$ cat src/rtl/antic_dlist_fetch.sv
// antic_dlist_fetch: ANTIC display-list DMA fetcher with decoded-instruction FIFO (optional DLI via ANTIC_DLIST_DLI_EN)
// Ports: phi2/RST clock and sync reset; dma_en, vblank, dlist_load/dlist_base control the fetcher;
// DB/address/halt_L form the stolen-cycle memory read; instr_valid/instr_ready/instr_ir/instr_arg
// present the FIFO head; dlist_ptr and wait_vb expose fetcher state; dli_en/dli_req handle DLI.
module antic_dlist_fetch #(
  parameter int ADDR_W     = 16,
  parameter int DATA_W     = 8,
  parameter int PAGE_BITS  = 10,
  parameter int FIFO_DEPTH = 4
) (
  input  logic              phi2,
  input  logic              RST,
  input  logic              dma_en,
  input  logic              vblank,
  input  logic              dlist_load,
  input  logic [ADDR_W-1:0] dlist_base,
  input  logic [DATA_W-1:0] DB,
  output logic [ADDR_W-1:0] address,
  output logic              halt_L,
  output logic              instr_valid,
  input  logic              instr_ready,
  output logic [DATA_W-1:0] instr_ir,
  output logic [ADDR_W-1:0] instr_arg,
  output logic [ADDR_W-1:0] dlist_ptr,
  output logic              wait_vb,
  input  logic              dli_en,
  output logic              dli_req
);
  localparam int PW = $clog2(FIFO_DEPTH);
  localparam int CW = $clog2(FIFO_DEPTH + 1);
  localparam logic [PW-1:0] LAST = PW'(FIFO_DEPTH - 1);
  localparam logic [ADDR_W-1:0] PAGE_MASK = ADDR_W'((1 << PAGE_BITS) - 1);
  typedef enum logic [2:0] {S_IDLE, S_FETCH_IR, S_FETCH_LO, S_FETCH_HI, S_WAIT_VB} state_t;
  state_t              r_state;
  logic [ADDR_W-1:0]   r_ptr;
  logic [DATA_W-1:0]   r_ir;
  logic [DATA_W-1:0]   r_lo;
  logic [DATA_W-1:0]   r_q_ir  [FIFO_DEPTH];
  logic [ADDR_W-1:0]   r_q_arg [FIFO_DEPTH];
  logic [PW-1:0]       r_rd;
  logic [PW-1:0]       r_wr;
  logic [CW-1:0]       r_cnt;
  logic                w_room;
  logic                w_fetch;
  logic                w_ir_ops;
  logic                w_jump;
  logic                w_push;
  logic                w_pop;
  logic [ADDR_W-1:0]   w_ptr_inc;
  logic [2*DATA_W-1:0] w_cat;
  logic [ADDR_W-1:0]   w_arg;
  logic [DATA_W-1:0]   w_push_ir;
  logic [ADDR_W-1:0]   w_push_arg;
  assign w_room     = r_cnt < CW'(FIFO_DEPTH);
  // operand bytes bypass the room check: the slot was reserved when the IR was issued
  assign w_fetch    = dma_en && !dlist_load &&
                      ((r_state == S_FETCH_IR && w_room) || r_state == S_FETCH_LO || r_state == S_FETCH_HI);
  assign w_ir_ops   = DB[3:0] == 4'd1 || (DB[3:0] >= 4'd2 && DB[6]);
  assign w_jump     = r_ir[3:0] == 4'd1;
  // only the low PAGE_BITS count; the upper pointer bits stay fixed
  assign w_ptr_inc  = (r_ptr & ~PAGE_MASK) | ((r_ptr + 1'b1) & PAGE_MASK);
  assign w_cat      = {DB, r_lo};
  assign w_arg      = w_cat[ADDR_W-1:0];
  assign w_push     = w_fetch && ((r_state == S_FETCH_IR && !w_ir_ops) || r_state == S_FETCH_HI);
  assign w_push_ir  = r_state == S_FETCH_HI ? r_ir : DB;
  assign w_push_arg = r_state == S_FETCH_HI ? w_arg : '0;
  assign w_pop      = instr_ready && r_cnt != '0;
  always_ff @(posedge phi2) begin
    if (RST) begin
      r_state <= S_IDLE;
      r_ptr   <= '0;
      r_ir    <= '0;
      r_lo    <= '0;
    end else if (dlist_load) begin
      r_ptr   <= dlist_base;
      r_state <= (r_state == S_IDLE || r_state == S_WAIT_VB) ? S_IDLE : S_FETCH_IR;
    end else begin
      case (r_state)
        S_IDLE, S_WAIT_VB: if (vblank) r_state <= S_FETCH_IR;
        S_FETCH_IR: if (w_fetch) begin
          r_ir  <= DB;
          r_ptr <= w_ptr_inc;
          if (w_ir_ops) r_state <= S_FETCH_LO;
        end
        S_FETCH_LO: if (w_fetch) begin
          r_lo    <= DB;
          r_ptr   <= w_ptr_inc;
          r_state <= S_FETCH_HI;
        end
        S_FETCH_HI: if (w_fetch) begin
          r_ptr   <= w_jump ? w_arg : w_ptr_inc;
          r_state <= (w_jump && r_ir[6]) ? S_WAIT_VB : S_FETCH_IR;
        end
        default: r_state <= S_IDLE;
      endcase
    end
  end
  always_ff @(posedge phi2) begin
    if (RST) begin
      r_rd  <= '0;
      r_wr  <= '0;
      r_cnt <= '0;
    end else begin
      if (w_push) begin
        r_q_ir[r_wr]  <= w_push_ir;
        r_q_arg[r_wr] <= w_push_arg;
        r_wr          <= r_wr == LAST ? '0 : r_wr + 1'b1;
      end
      if (w_pop) r_rd <= r_rd == LAST ? '0 : r_rd + 1'b1;
      r_cnt <= r_cnt + CW'(w_push) - CW'(w_pop);
    end
  end
  assign address     = r_ptr;
  assign dlist_ptr   = r_ptr;
  assign halt_L      = !w_fetch;
  assign wait_vb     = r_state == S_WAIT_VB;
  assign instr_valid = r_cnt != '0;
  assign instr_ir    = instr_valid ? r_q_ir[r_rd] : '0;
  assign instr_arg   = instr_valid ? r_q_arg[r_rd] : '0;
`ifdef ANTIC_DLIST_DLI_EN
  logic r_dli;
  always_ff @(posedge phi2) r_dli <= RST ? 1'b0 : w_pop && dli_en && instr_ir[7];
  assign dli_req = r_dli;
`else
  logic w_unused_dli;
  assign w_unused_dli = dli_en;
  assign dli_req      = 1'b0;
`endif
endmodule

$ cat config.mk
export PLATFORM = asap7
export DESIGN_NAME = antic_dlist_fetch
export DESIGN_NICKNAME = d
export VERILOG_FILES = /design/src/rtl/antic_dlist_fetch.sv
export SDC_FILE = /design/constraint.sdc
export NUM_CORES = 1
export LEC_CHECK = 0
export BUFFER_PORTS_ARGS = -buffer_cell BUFx4_ASAP7_75t_R
export CORE_AREA = 1 1 16.3 16.5
export CORNER = TC
export CTS_BUF_LIST = BUFx8_ASAP7_75t_R
export CTS_CLUSTER_DIAMETER = 30
export DETAILED_ROUTE_END_ITERATION = 8
export DIE_AREA = 0 0 17.3 17.5
export PLACE_DENSITY = 0.64
export SETUP_SLACK_MARGIN = 5.0
export SLEW_MARGIN = 20
export SYNTH_ARGS = -nofsm -noshare
export SYNTH_HDL_FRONTEND = slang
export SYNTH_SLANG_ARGS = --single-unit
$ cat constraint.sdc
# times in ps, capacitances in fF
create_clock -name phi2 -period 560 [get_ports phi2]
set_input_delay 56 -clock phi2 [delete_from_list [all_inputs] [get_ports phi2]]
set_output_delay 56 -clock phi2 [all_outputs]
set_load 1 [all_outputs]
==> Implementation_results.wiki, run 1 <==
{| class="wikitable"
! Metric !! Value
|-
| Status || finished clean
|-
| Clock insertion delay at the later pin of the skew report || approximately 63 ps
|-
| Count of antenna-violating nets left after detailed routing || 0
|-
| Post-Syn Nets || 847
|-
| Reg2Reg Depth || 7
|-
| CP max stage delay || around 130 ps
|-
| Clock group share of total power || 24.5%
|-
| Die X-Extent || 17.30 µm
|-
| Overall die area || 302.8 µm²
|-
| Die height || 17.50 µm
|-
| Number of flip-flops and latches in the synthesized netlist || between 100 and 150
|-
| Critical Path Sink || instr_arg[7]
|-
| Number of maximum-capacitance violations || 0
|-
| Gr ovfl total || 0
|-
| Total core area || 234.4 µm²
|-
| Switching portion of total power || ~28%
|-
| Count of vias placed by the detailed router || around 7100
|-
| Crit. End Element || output pin
|-
| Psw || 275.8 µW
|-
| Pin count of the biggest net entering global routing || 53
|-
| Unique masters post-synth || between 40 and 50
|-
| Sort of element at the start of the critical path || register
|-
| Standard cell area after detailed placement || ~110 µm²
|-
| Buffer cell driving the clock tree root || BUFx8_ASAP7_75t_R
|-
| Sequential group share of total power || 38.8%
|-
| Share of flip-flops with an asynchronous set or reset after synthesis || 0%
|-
| Post-detail-place hpwl || 1.438 mm
|-
| Setup clock skew after layout || 4.240 ps
|-
| Filler cells || 1274
|-
| Max FO, Critical Path || 52
|-
| Clock sink total || 140
|-
| Worst-case headroom to the max-slew limit || 37.32%
|-
| Clock transition at the register clock pins on the worst setup and hold paths after CTS || 17 ps
|-
| Vias per inst || 7.264
|-
| # hold bufs at CTS || 0
|-
| Maximum achievable frequency || around 2200 MHz
|-
| Drt first pass iters || 3
|-
| Effective utilization at floorplan || 44.25%
|-
| Mapped Cells || 815
|-
| Final wirelength || approximately 2.2 mm
|-
| Minimum setup slack among reg-to-reg paths || ~150 ps
|-
| RSZ-0062 raised after global routing || false
|-
| Data arrival time of the critical path || around 400 ps
|-
| Worst reg2reg startpoint || r_state[1]
|-
| Internal power component || 705.3 µW
|-
| Type of the most critical hold path || input pin to register
|-
| Logic gate share of total power || between 30% and 40%
|-
| Number of buffers on the longest clock path || 2
|-
| Most frequent standard cell in the layout excluding fill and tap cells || DFFHQNx1_ASAP7_75t_R
|-
| Final-report hold violation count || 0
|-
| Total power per unit cell area || 8599 mW/mm²
|-
| CTS tree || built
|-
| Number of buffers added for setup after CTS || 0
|-
| Iteration-0 DRC Markers || 187
|-
| Sequential cell area fraction in the yosys report || 39.36%
|-
| Most instantiated flip-flop cell in the synthesis netlist || DFFHQNx1_ASAP7_75t_R
|-
| Net count of the finished layout || a little under 900
|-
| Number of global-route vias before repair || 6383
|-
| Overall Global Routing Usage || under 10%
|-
| Routability congestion estimate || 0.5295
|-
| Accumulated negative setup slack || 0 ps
|-
| Data required time at the worst endpoint || 504 ps
|-
| Avg WL per Cell || 2.207 µm
|-
| Path length in cells of the critical path || 4
|-
| Share of layout cells above drive strength 1 || 35.70%
|-
| Reg2reg end || r_q_arg[0][2]
|-
| Post-route DRC violation count || 0
|-
| Wire length on M4 || 179 µm
|-
| Peak VDD IR || between 3 and 4 mV
|-
| Slowest stage cell on the critical path || DFFHQNx3_ASAP7_75t_R
|-
| Depth of the CTS H-tree || 4
|-
| I/O Pins || 91
|-
| M3 WL post-DR || a little under 1 mm
|-
| Final antenna diode count || 0
|-
| Top delay family on crit path || flip-flops
|-
| Clock period minus final worst setup slack || 448.3 ps
|-
| Placement row count || between 50 and 60
|-
| Area of the mapped netlist || 103.7 µm²
|-
| Global-route wire length before repair || 3.304 mm
|-
| Top library cells by usage in the layout, fill and taps aside || DFFHQNx1_ASAP7_75t_R (139), BUFx4_ASAP7_75t_R (88), NAND2x1_ASAP7_75t_R (84), AO21x1_ASAP7_75t_R (81), OA211x2_ASAP7_75t_R (80)
|-
| Ys Warns || 1
|-
| Part of the cycle the worst path needs || 80.05%
|-
| Total of cells resized after clock tree synthesis || 0
|-
| Num CTS Buffers || 17
|-
| Final core utilization || between 40 and 50%
|-
| Number of pins exceeding their max-slew limit in the final report || 0
|-
| Area growth, synth to finish || 10.04%
|-
| Number of port buffers || 88
|-
| Leak || 108.7 nW
|-
| Type of the worst setup path || register to output pin
|-
| Finished layout cell area || 114.1 µm²
|-
| Final setup fails || 0
|-
| Final hold slack || 18.90 ps
|-
| Mean instance size in the synthesized netlist || 0.1272 µm²
|-
| CP bufs+invs || 2
|-
| Slew at the pin closest to its max-slew limit || around 200 ps
|-
| Cell chain of the critical path || BUFx10 -> OA211x2 -> OA21x2 -> BUFx4
|-
| M2 Wirelength || approximately 930 µm
|}
==> per-layer routing <==
| layer | GRT usage [%] | part of all wire (%) |
|---|---|---|
| M2 | 21.04 | 43 |
| M3 | 16.30 | 46 |
| M4 | 2.720 | 8.3 |
| M5 | 2.279 | 2.5 |
| M6 | 0 | 0 |
| M7 | 0 | 0 |
==> registers in the layout, summed over array words and instances, names as in the netlist, named ones only <==
signal   cells
r_q_arg     64
r_state      3
r_q_ir      32
r_rd         2
address     16
r_lo         8
r_ir         8
r_wr         2
r_cnt        3
==> how the worst min path moves through the flow <==
| stage | from | to | slack, ps | cells past startpoint |
|---|---|---|---|---|
| 2_1_floorplan | r_q_arg[2][3] | r_q_arg[2][3] | 50 | 1 |
| 3_3_place_gp | r_q_arg[2][2] | r_q_arg[2][2] | 51 | 1 |
| 3_5_place_dp | r_q_arg[2][1] | r_q_arg[2][1] | 52 | 1 |
| 4_1_cts | RST | address[3] | 18 | 2 |
| 5_1_grt | RST | r_cnt[1] | 17 | 2 |
| 6_report | RST | r_cnt[1] | 19 | 2 |
==> cell type report <==
| cell class | instances | area, µm² | share of cell area [%] |
|---|---|---|---|
| multi-input cells | 512 | 51.99 | 45.56 |
| flip-flops and latches | 140 | 40.85 | 35.80 |
| repair buffers | 99 | 10.12 | 8.867 |
| clock buffers | 21 | 3.674 | 3.220 |
| inverters | 76 | 3.470 | 3.041 |
| well taps | 114 | 3.324 | 2.913 |
| clock inverters | 11 | 0.6415 | 0.5622 |
| tie cells | 1 | 0.04374 | 0.03833 |
==> power by group through the flow <==
stage	clock network, mW	logic, mW	registers (mW)
after floorplan	0	0.262	0.381
after global placement	0	0.364	0.391
after detailed placement	0	0.365	0.390
after CTS	0.243	0.366	0.381
after global routing	0.252	0.379	0.383
final	0.241	0.360	0.380
==> worst reg2reg max path: stages (launching register included) <==
cell,delay [ps]
DFFHQNx1_ASAP7_75t_R,91
INVx6_ASAP7_75t_R,24
AND3x1_ASAP7_75t_R,34
BUFx3_ASAP7_75t_R,39
AO21x2_ASAP7_75t_R,40
AND4x2_ASAP7_75t_R,104
BUFx3_ASAP7_75t_R,62
OAI21x1_ASAP7_75t_R,13
==> synthesized netlist by cell type, types with 2 or more instances <==
master | number | area [µm²]
INVx1_ASAP7_75t_R | 73 | 3.193
BUFx4f_ASAP7_75t_R | 3 | 0.3499
AND4x2_ASAP7_75t_R | 2 | 0.2333
XNOR2x2_ASAP7_75t_R | 6 | 0.9623
AOI21x1_ASAP7_75t_R | 3 | 0.3499
AO21x1_ASAP7_75t_R | 81 | 7.086
XOR2x2_ASAP7_75t_R | 3 | 0.4811
BUFx3_ASAP7_75t_R | 4 | 0.3499
AND4x1_ASAP7_75t_R | 2 | 0.2041
OR4x1_ASAP7_75t_R | 5 | 0.5103
OR2x2_ASAP7_75t_R | 2 | 0.1750
AND2x2_ASAP7_75t_R | 32 | 2.799
OA21x2_ASAP7_75t_R | 42 | 4.287
AOI211x1_ASAP7_75t_R | 3 | 0.5249
OR5x1_ASAP7_75t_R | 3 | 0.3499
NAND3x1_ASAP7_75t_R | 2 | 0.3208
NOR2x1_ASAP7_75t_R | 50 | 4.374
AO32x1_ASAP7_75t_R | 5 | 0.5832
OAI22x1_ASAP7_75t_R | 16 | 2.333
AO21x2_ASAP7_75t_R | 5 | 0.5103
BUFx2_ASAP7_75t_R | 68 | 4.957
OA211x2_ASAP7_75t_R | 80 | 9.331
OAI21x1_ASAP7_75t_R | 21 | 2.449
AND3x1_ASAP7_75t_R | 20 | 1.750
OR3x1_ASAP7_75t_R | 27 | 2.362
BUFx6f_ASAP7_75t_R | 10 | 1.458
AO22x1_ASAP7_75t_R | 10 | 1.312
DFFHQNx1_ASAP7_75t_R | 140 | 40.82
NAND2x1_ASAP7_75t_R | 84 | 7.348
==> per-stage QoR <==
step           cells  power [mW]  setup WS, ps
2_1_floorplan    815      0.6429         199.6
3_3_place_gp     942      0.7542         155.6
3_5_place_dp     942      0.7555         156.6
4_1_cts          974      0.9896         134.7
5_1_grt          974       1.014         111.0
6_report         974      0.9812         111.7
==> logic make-up after synthesis <==
kind of cell             after synthesis  share of synthesized area, %
adder cells (fa/ha/maj)                1                        0.1968
XOR/XNOR                              10                         1.561
AO/OA/AOI/OAI                        268                         28.10
AND/OR/NAND/NOR                      233                         20.27
other                                  1                       0.04218
flip-flops                           140                         39.36
buffers and inverters                162                         10.46
Power figures use the tool's default switching activity.
==> run 2, diff against run 1 <==
- ABC_AREA: not set -> 1
- CORE_AREA: 1 1 16.3 16.5 -> 1 1 18.4 18.6
- DIE_AREA: 0 0 17.3 17.5 -> 0 0 19.4 19.6
- PLACE_DENSITY: 0.64 -> 0.66
- clock period: 560 -> 390 ps (I/O delays scaled with it)
==> Implementation_results.wiki, run 2 <==
{| class="wikitable"
! Metric !! Value
|-
| Final antenna diode count || 0 (unchanged)
|-
| Final-report hold violation count || 0 (unchanged)
|-
| Count of antenna-violating nets left after detailed routing || 0 (unchanged)
|-
| Accumulated negative setup slack || 0 ps (unchanged)
|-
| Most frequent standard cell in the layout excluding fill and tap cells || INVx1_ASAP7_75t_R
|-
| Number of buffers on the longest clock path || 2 (unchanged)
|-
| Effective utilization at floorplan || 44.70% (+0.45 points)
|-
| RSZ-0062 raised after global routing || false
|-
| Sort of element at the start of the critical path || register
|-
| Worst-case headroom to the max-slew limit || 37.86% (+0.53 points)
|-
| Number of flip-flops in the largest register || 64 (unchanged)
|-
| Iteration-0 DRC Markers || 194 (+3.7%)
|-
| Total core area || 299.5 µm² (+28%)
|-
| Filler cells || 1507 (+18%)
|-
| Share of flip-flops with an asynchronous set or reset after synthesis || 0% (unchanged)
|-
| Minimum setup slack among reg-to-reg paths || 26 ps (-123 ps)
|-
| Reg2Reg Depth || 9 (+2)
|-
| Depth of the CTS H-tree || 4 (unchanged)
|-
| Final cell count without fillers || 1225 (+26%)
|-
| Leak || 133.6 nW (+23%)
|-
| Global-route wire length before repair || 4.065 mm (+23%)
|-
| Data required time at the worst endpoint || 448 ps (-56 ps)
|-
| Post-route DRC violation count || 0 (unchanged)
|-
| Total power per unit cell area || 7965 mW/mm² (-7.4%)
|-
| Origin of the worst setup path || r_state[1]
|-
| Number of maximum-capacitance violations || 0 (unchanged)
|-
| I/O Pins || 91 (unchanged)
|-
| Psw || 376.0 µW (+36%)
|-
| Final hold slack || 3.589 ps (-15.31 ps)
|-
| Unique masters post-synth || 33 (-21%)
|-
| Slowest stage cell on the critical path || DFFHQNx1_ASAP7_75t_R
|-
| Routability congestion estimate || 0.5495 (+3.8%)
|-
| Top cell type by total area after synthesis || DFFHQNx1_ASAP7_75t_R
|-
| Mean instance size in the synthesized netlist || 0.1281 µm² (+0.70%)
|-
| Pin count of the biggest net entering global routing || 73 (+38%)
|-
| Sequential cell area fraction in the yosys report || 30.49% (-8.9 points)
|-
| Max FO, Critical Path || 27 (-48%)
|-
| Final wirelength || 2.523 mm (+17%)
|-
| Slew at the pin closest to its max-slew limit || 198.9 ps (-1.705 ps)
|-
| Top register by number of flip-flops || r_q_arg
|-
| Clock insertion delay at the later pin of the skew report || 64 ps (about the same)
|-
| Ys Warns || 1 (unchanged)
|-
| Type of the worst setup path || register to register
|-
| Critical Path Sink || r_q_arg[2][3]
|-
| Crit. End Element || register
|-
| Area share of the leading cell type in the synthesized netlist || 30.49% (-8.9 points)
|-
| Num CTS Buffers || 17 (unchanged)
|-
| Count of vias placed by the detailed router || 8649 (+22%)
|-
| Cell types occupying the most area after synthesis || DFFHQNx1_ASAP7_75t_R (30%), NAND3x1_ASAP7_75t_R (12%), NAND2x2_ASAP7_75t_R (9.9%), OAI21x1_ASAP7_75t_R (9.5%), AO21x1_ASAP7_75t_R (8.1%)
|-
| Reg2reg end || r_q_arg[2][3]
|-
| Post-detail-place hpwl || 1.750 mm (+22%)
|-
| Number of global-route vias before repair || 7973 (+25%)
|-
| Mapped Cells || 1045 (+28%)
|-
| Part of the cycle the worst path needs || about 93%
|-
| Overall die area || 380.2 µm² (+26%)
|-
| CTS tree || built
|-
| Type of the most critical hold path || input pin to register
|-
| Clock sink total || 140 (unchanged)
|-
| Pre-CTS worst setup slack || 31.89 ps (-124.7 ps)
|-
| Final setup fails || 0 (unchanged)
|-
| Drt first pass iters || 4 (+1)
|-
| Cell chain of the critical path || NOR2x2 -> AND2x2 -> INVx2 -> OAI21x1 -> NAND2x2 -> NOR2x2 -> BUFx6f -> NAND3x1 -> NAND2x2
|-
| Area growth, synth to finish || 7.611%
|-
| Instance count after placement with tap cells included || 1192 (+27%)
|-
| Power after layout || 1.148 mW (+17%)
|-
| Final setup slack of the worst path || 25.80 ps (-85.94 ps)
|-
| Switching portion of total power || 32.76% (+4.7 points)
|-
| Gr ovfl total || 0 (unchanged)
|-
| Cell types with the highest counts after synthesis || INVx1_ASAP7_75t_R (155), DFFHQNx1_ASAP7_75t_R (140), AO21x1_ASAP7_75t_R (124), OAI21x1_ASAP7_75t_R (109), NAND3x1_ASAP7_75t_R (101)
|-
| Sequential group share of total power || 40.4% (+1.6 points)
|-
| Leading cell type by number of instances after synthesis || INVx1_ASAP7_75t_R
|-
| Placement row count || 64 (+12%)
|-
| Overall Global Routing Usage || 8.277% (-0.37 points)
|-
| Logic gate share of total power || 29.1% (-7.6 points)
|-
| Worst reg2reg startpoint || r_state[1]
|-
| Die height || 19.60 µm (+12%)
|-
| Peak VDD IR || 3.307 mV (-1.8%)
|-
| Status || finished clean
|-
| Number of flip-flops and latches in the synthesized netlist || 140 (unchanged)
|-
| Net count of the finished layout || 1116 (+27%)
|-
| Clock transition at the register clock pins on the worst setup and hold paths after CTS || 19 ps (+2 ps)
|-
| Internal power component || 771.5 µW (+9.4%)
|-
| Clock period minus final worst setup slack || 364.2 ps
|-
| Avg WL per Cell || 2.060 µm (-6.7%)
|-
| Total of cells resized after clock tree synthesis || 0 (unchanged)
|-
| Vias per inst || 7.060 (-2.8%)
|-
| Number of pins exceeding their max-slew limit in the final report || 0 (unchanged)
|-
| Number of port buffers || 88 (unchanged)
|-
| Clock group share of total power || 30.6% (+6.1 points)
|-
| Area of the mapped netlist || 133.9 µm² (+29%)
|-
| CP max stage delay || 84 ps (-45 ps)
|-
| Data arrival time of the critical path || 422 ps (+29 ps)
|-
| Die X-Extent || 19.40 µm (+12%)
|-
| Share of layout cells above drive strength 1 || 26.07% (-9.6 points)
|-
| Maximum achievable frequency || 2746 MHz
|-
| Top library cells by usage in the layout, fill and taps aside || INVx1_ASAP7_75t_R (155), DFFHQNx1_ASAP7_75t_R (140), AO21x1_ASAP7_75t_R (124), OAI21x1_ASAP7_75t_R (109), NAND3x1_ASAP7_75t_R (101)
|-
| Most instantiated flip-flop cell in the synthesis netlist || DFFHQNx1_ASAP7_75t_R
|-
| Post-Syn Nets || 1077 (+27%)
|-
| Setup clock skew after layout || 4.473 ps (+0.2331 ps)
|-
| Buffer cell driving the clock tree root || BUFx8_ASAP7_75t_R
|}
run 2: cell families (layout without fill, tap and decap cells):
logic type	after synthesis	count (layout)	synth area share [%]
buffers and inverters	254	306	12.49
AO/OA/AOI/OAI	319	319	24.99
flip-flops	140	140	30.49
adder cells (fa/ha/maj)	1	1	0.1524
other	1	1	0.03267
XOR/XNOR	6	6	0.7186
AND/OR/NAND/NOR	324	324	31.13
run 2: power groups by stage:
stage	Clock (mW)	Sequential (mW)	Combinational [mW]
floorplan	0	0.478	0.254
global placement	0	0.479	0.339
detailed placement	0	0.479	0.338
CTS	0.354	0.464	0.339
global route	0.366	0.464	0.354
finish	0.351	0.463	0.334
run 2: through the flow:
stage               util (%)  cell area [µm²]
floorplan                  -            133.9
CTS                    48.11            144.1
finish                 48.11            144.1
detailed placement     46.64            139.7
global placement       46.64            139.7
global route           48.11            144.1
run 2: what timing repair did:
action                                 CTS  global route
endpoints found under the hold margin    1             0
setup buffers                            0             0
hold buffers                             1             0
run 2: worst max-delay path: cells and delay by family (launching register included):
kind	cells	cell delay, ps
AO/OA/AOI/OAI	1	27
buffers and inverters	2	63
flip-flops	1	84
AND/OR/NAND/NOR	6	165
run 2: worst min-delay path by stage:
| stage | startpoint | end | slack, ps | cells past startpoint |
|---|---|---|---|---|
| 4_1_cts | dlist_base[14] | address[14] | 2 | 3 |
| 3_3_place_gp | r_q_arg[3][13] | r_q_arg[3][13] | 61 | 3 |
| 2_1_floorplan | dlist_base[9] | address[9] | 47 | 2 |
| 5_1_grt | dlist_base[15] | address[15] | 0.4 | 3 |
| 3_5_place_dp | r_q_ir[3][7] | r_q_ir[3][7] | 62 | 3 |
| 6_report | dlist_base[13] | address[13] | 4 | 3 |
run 2: routing by layer:
layer | GRT usage, % | vias up | wire [µm]
M4 | 2.414 | 40 | 184
M7 | 0 | - | 0
M2 | 20.48 | 4809 | 1099
M6 | 0 | 0 | 0
M5 | 1.423 | 0 | 32
M1 | - | 3467 | -
M3 | 15.89 | 333 | 1207
run 2: cell type report:
type / instances / area, µm² / share of cell area (%)
clock inverters: 14 / 1.166 / 0.8095
flip-flops and latches: 140 / 40.82 / 28.33
clock buffers: 18 / 3.149 / 2.186
repair buffers: 112 / 11.42 / 7.923
inverters: 162 / 7.450 / 5.170
well taps: 128 / 3.732 / 2.590
tie cells: 1 / 0.04374 / 0.03036
multi-input cells: 650 / 76.31 / 52.96
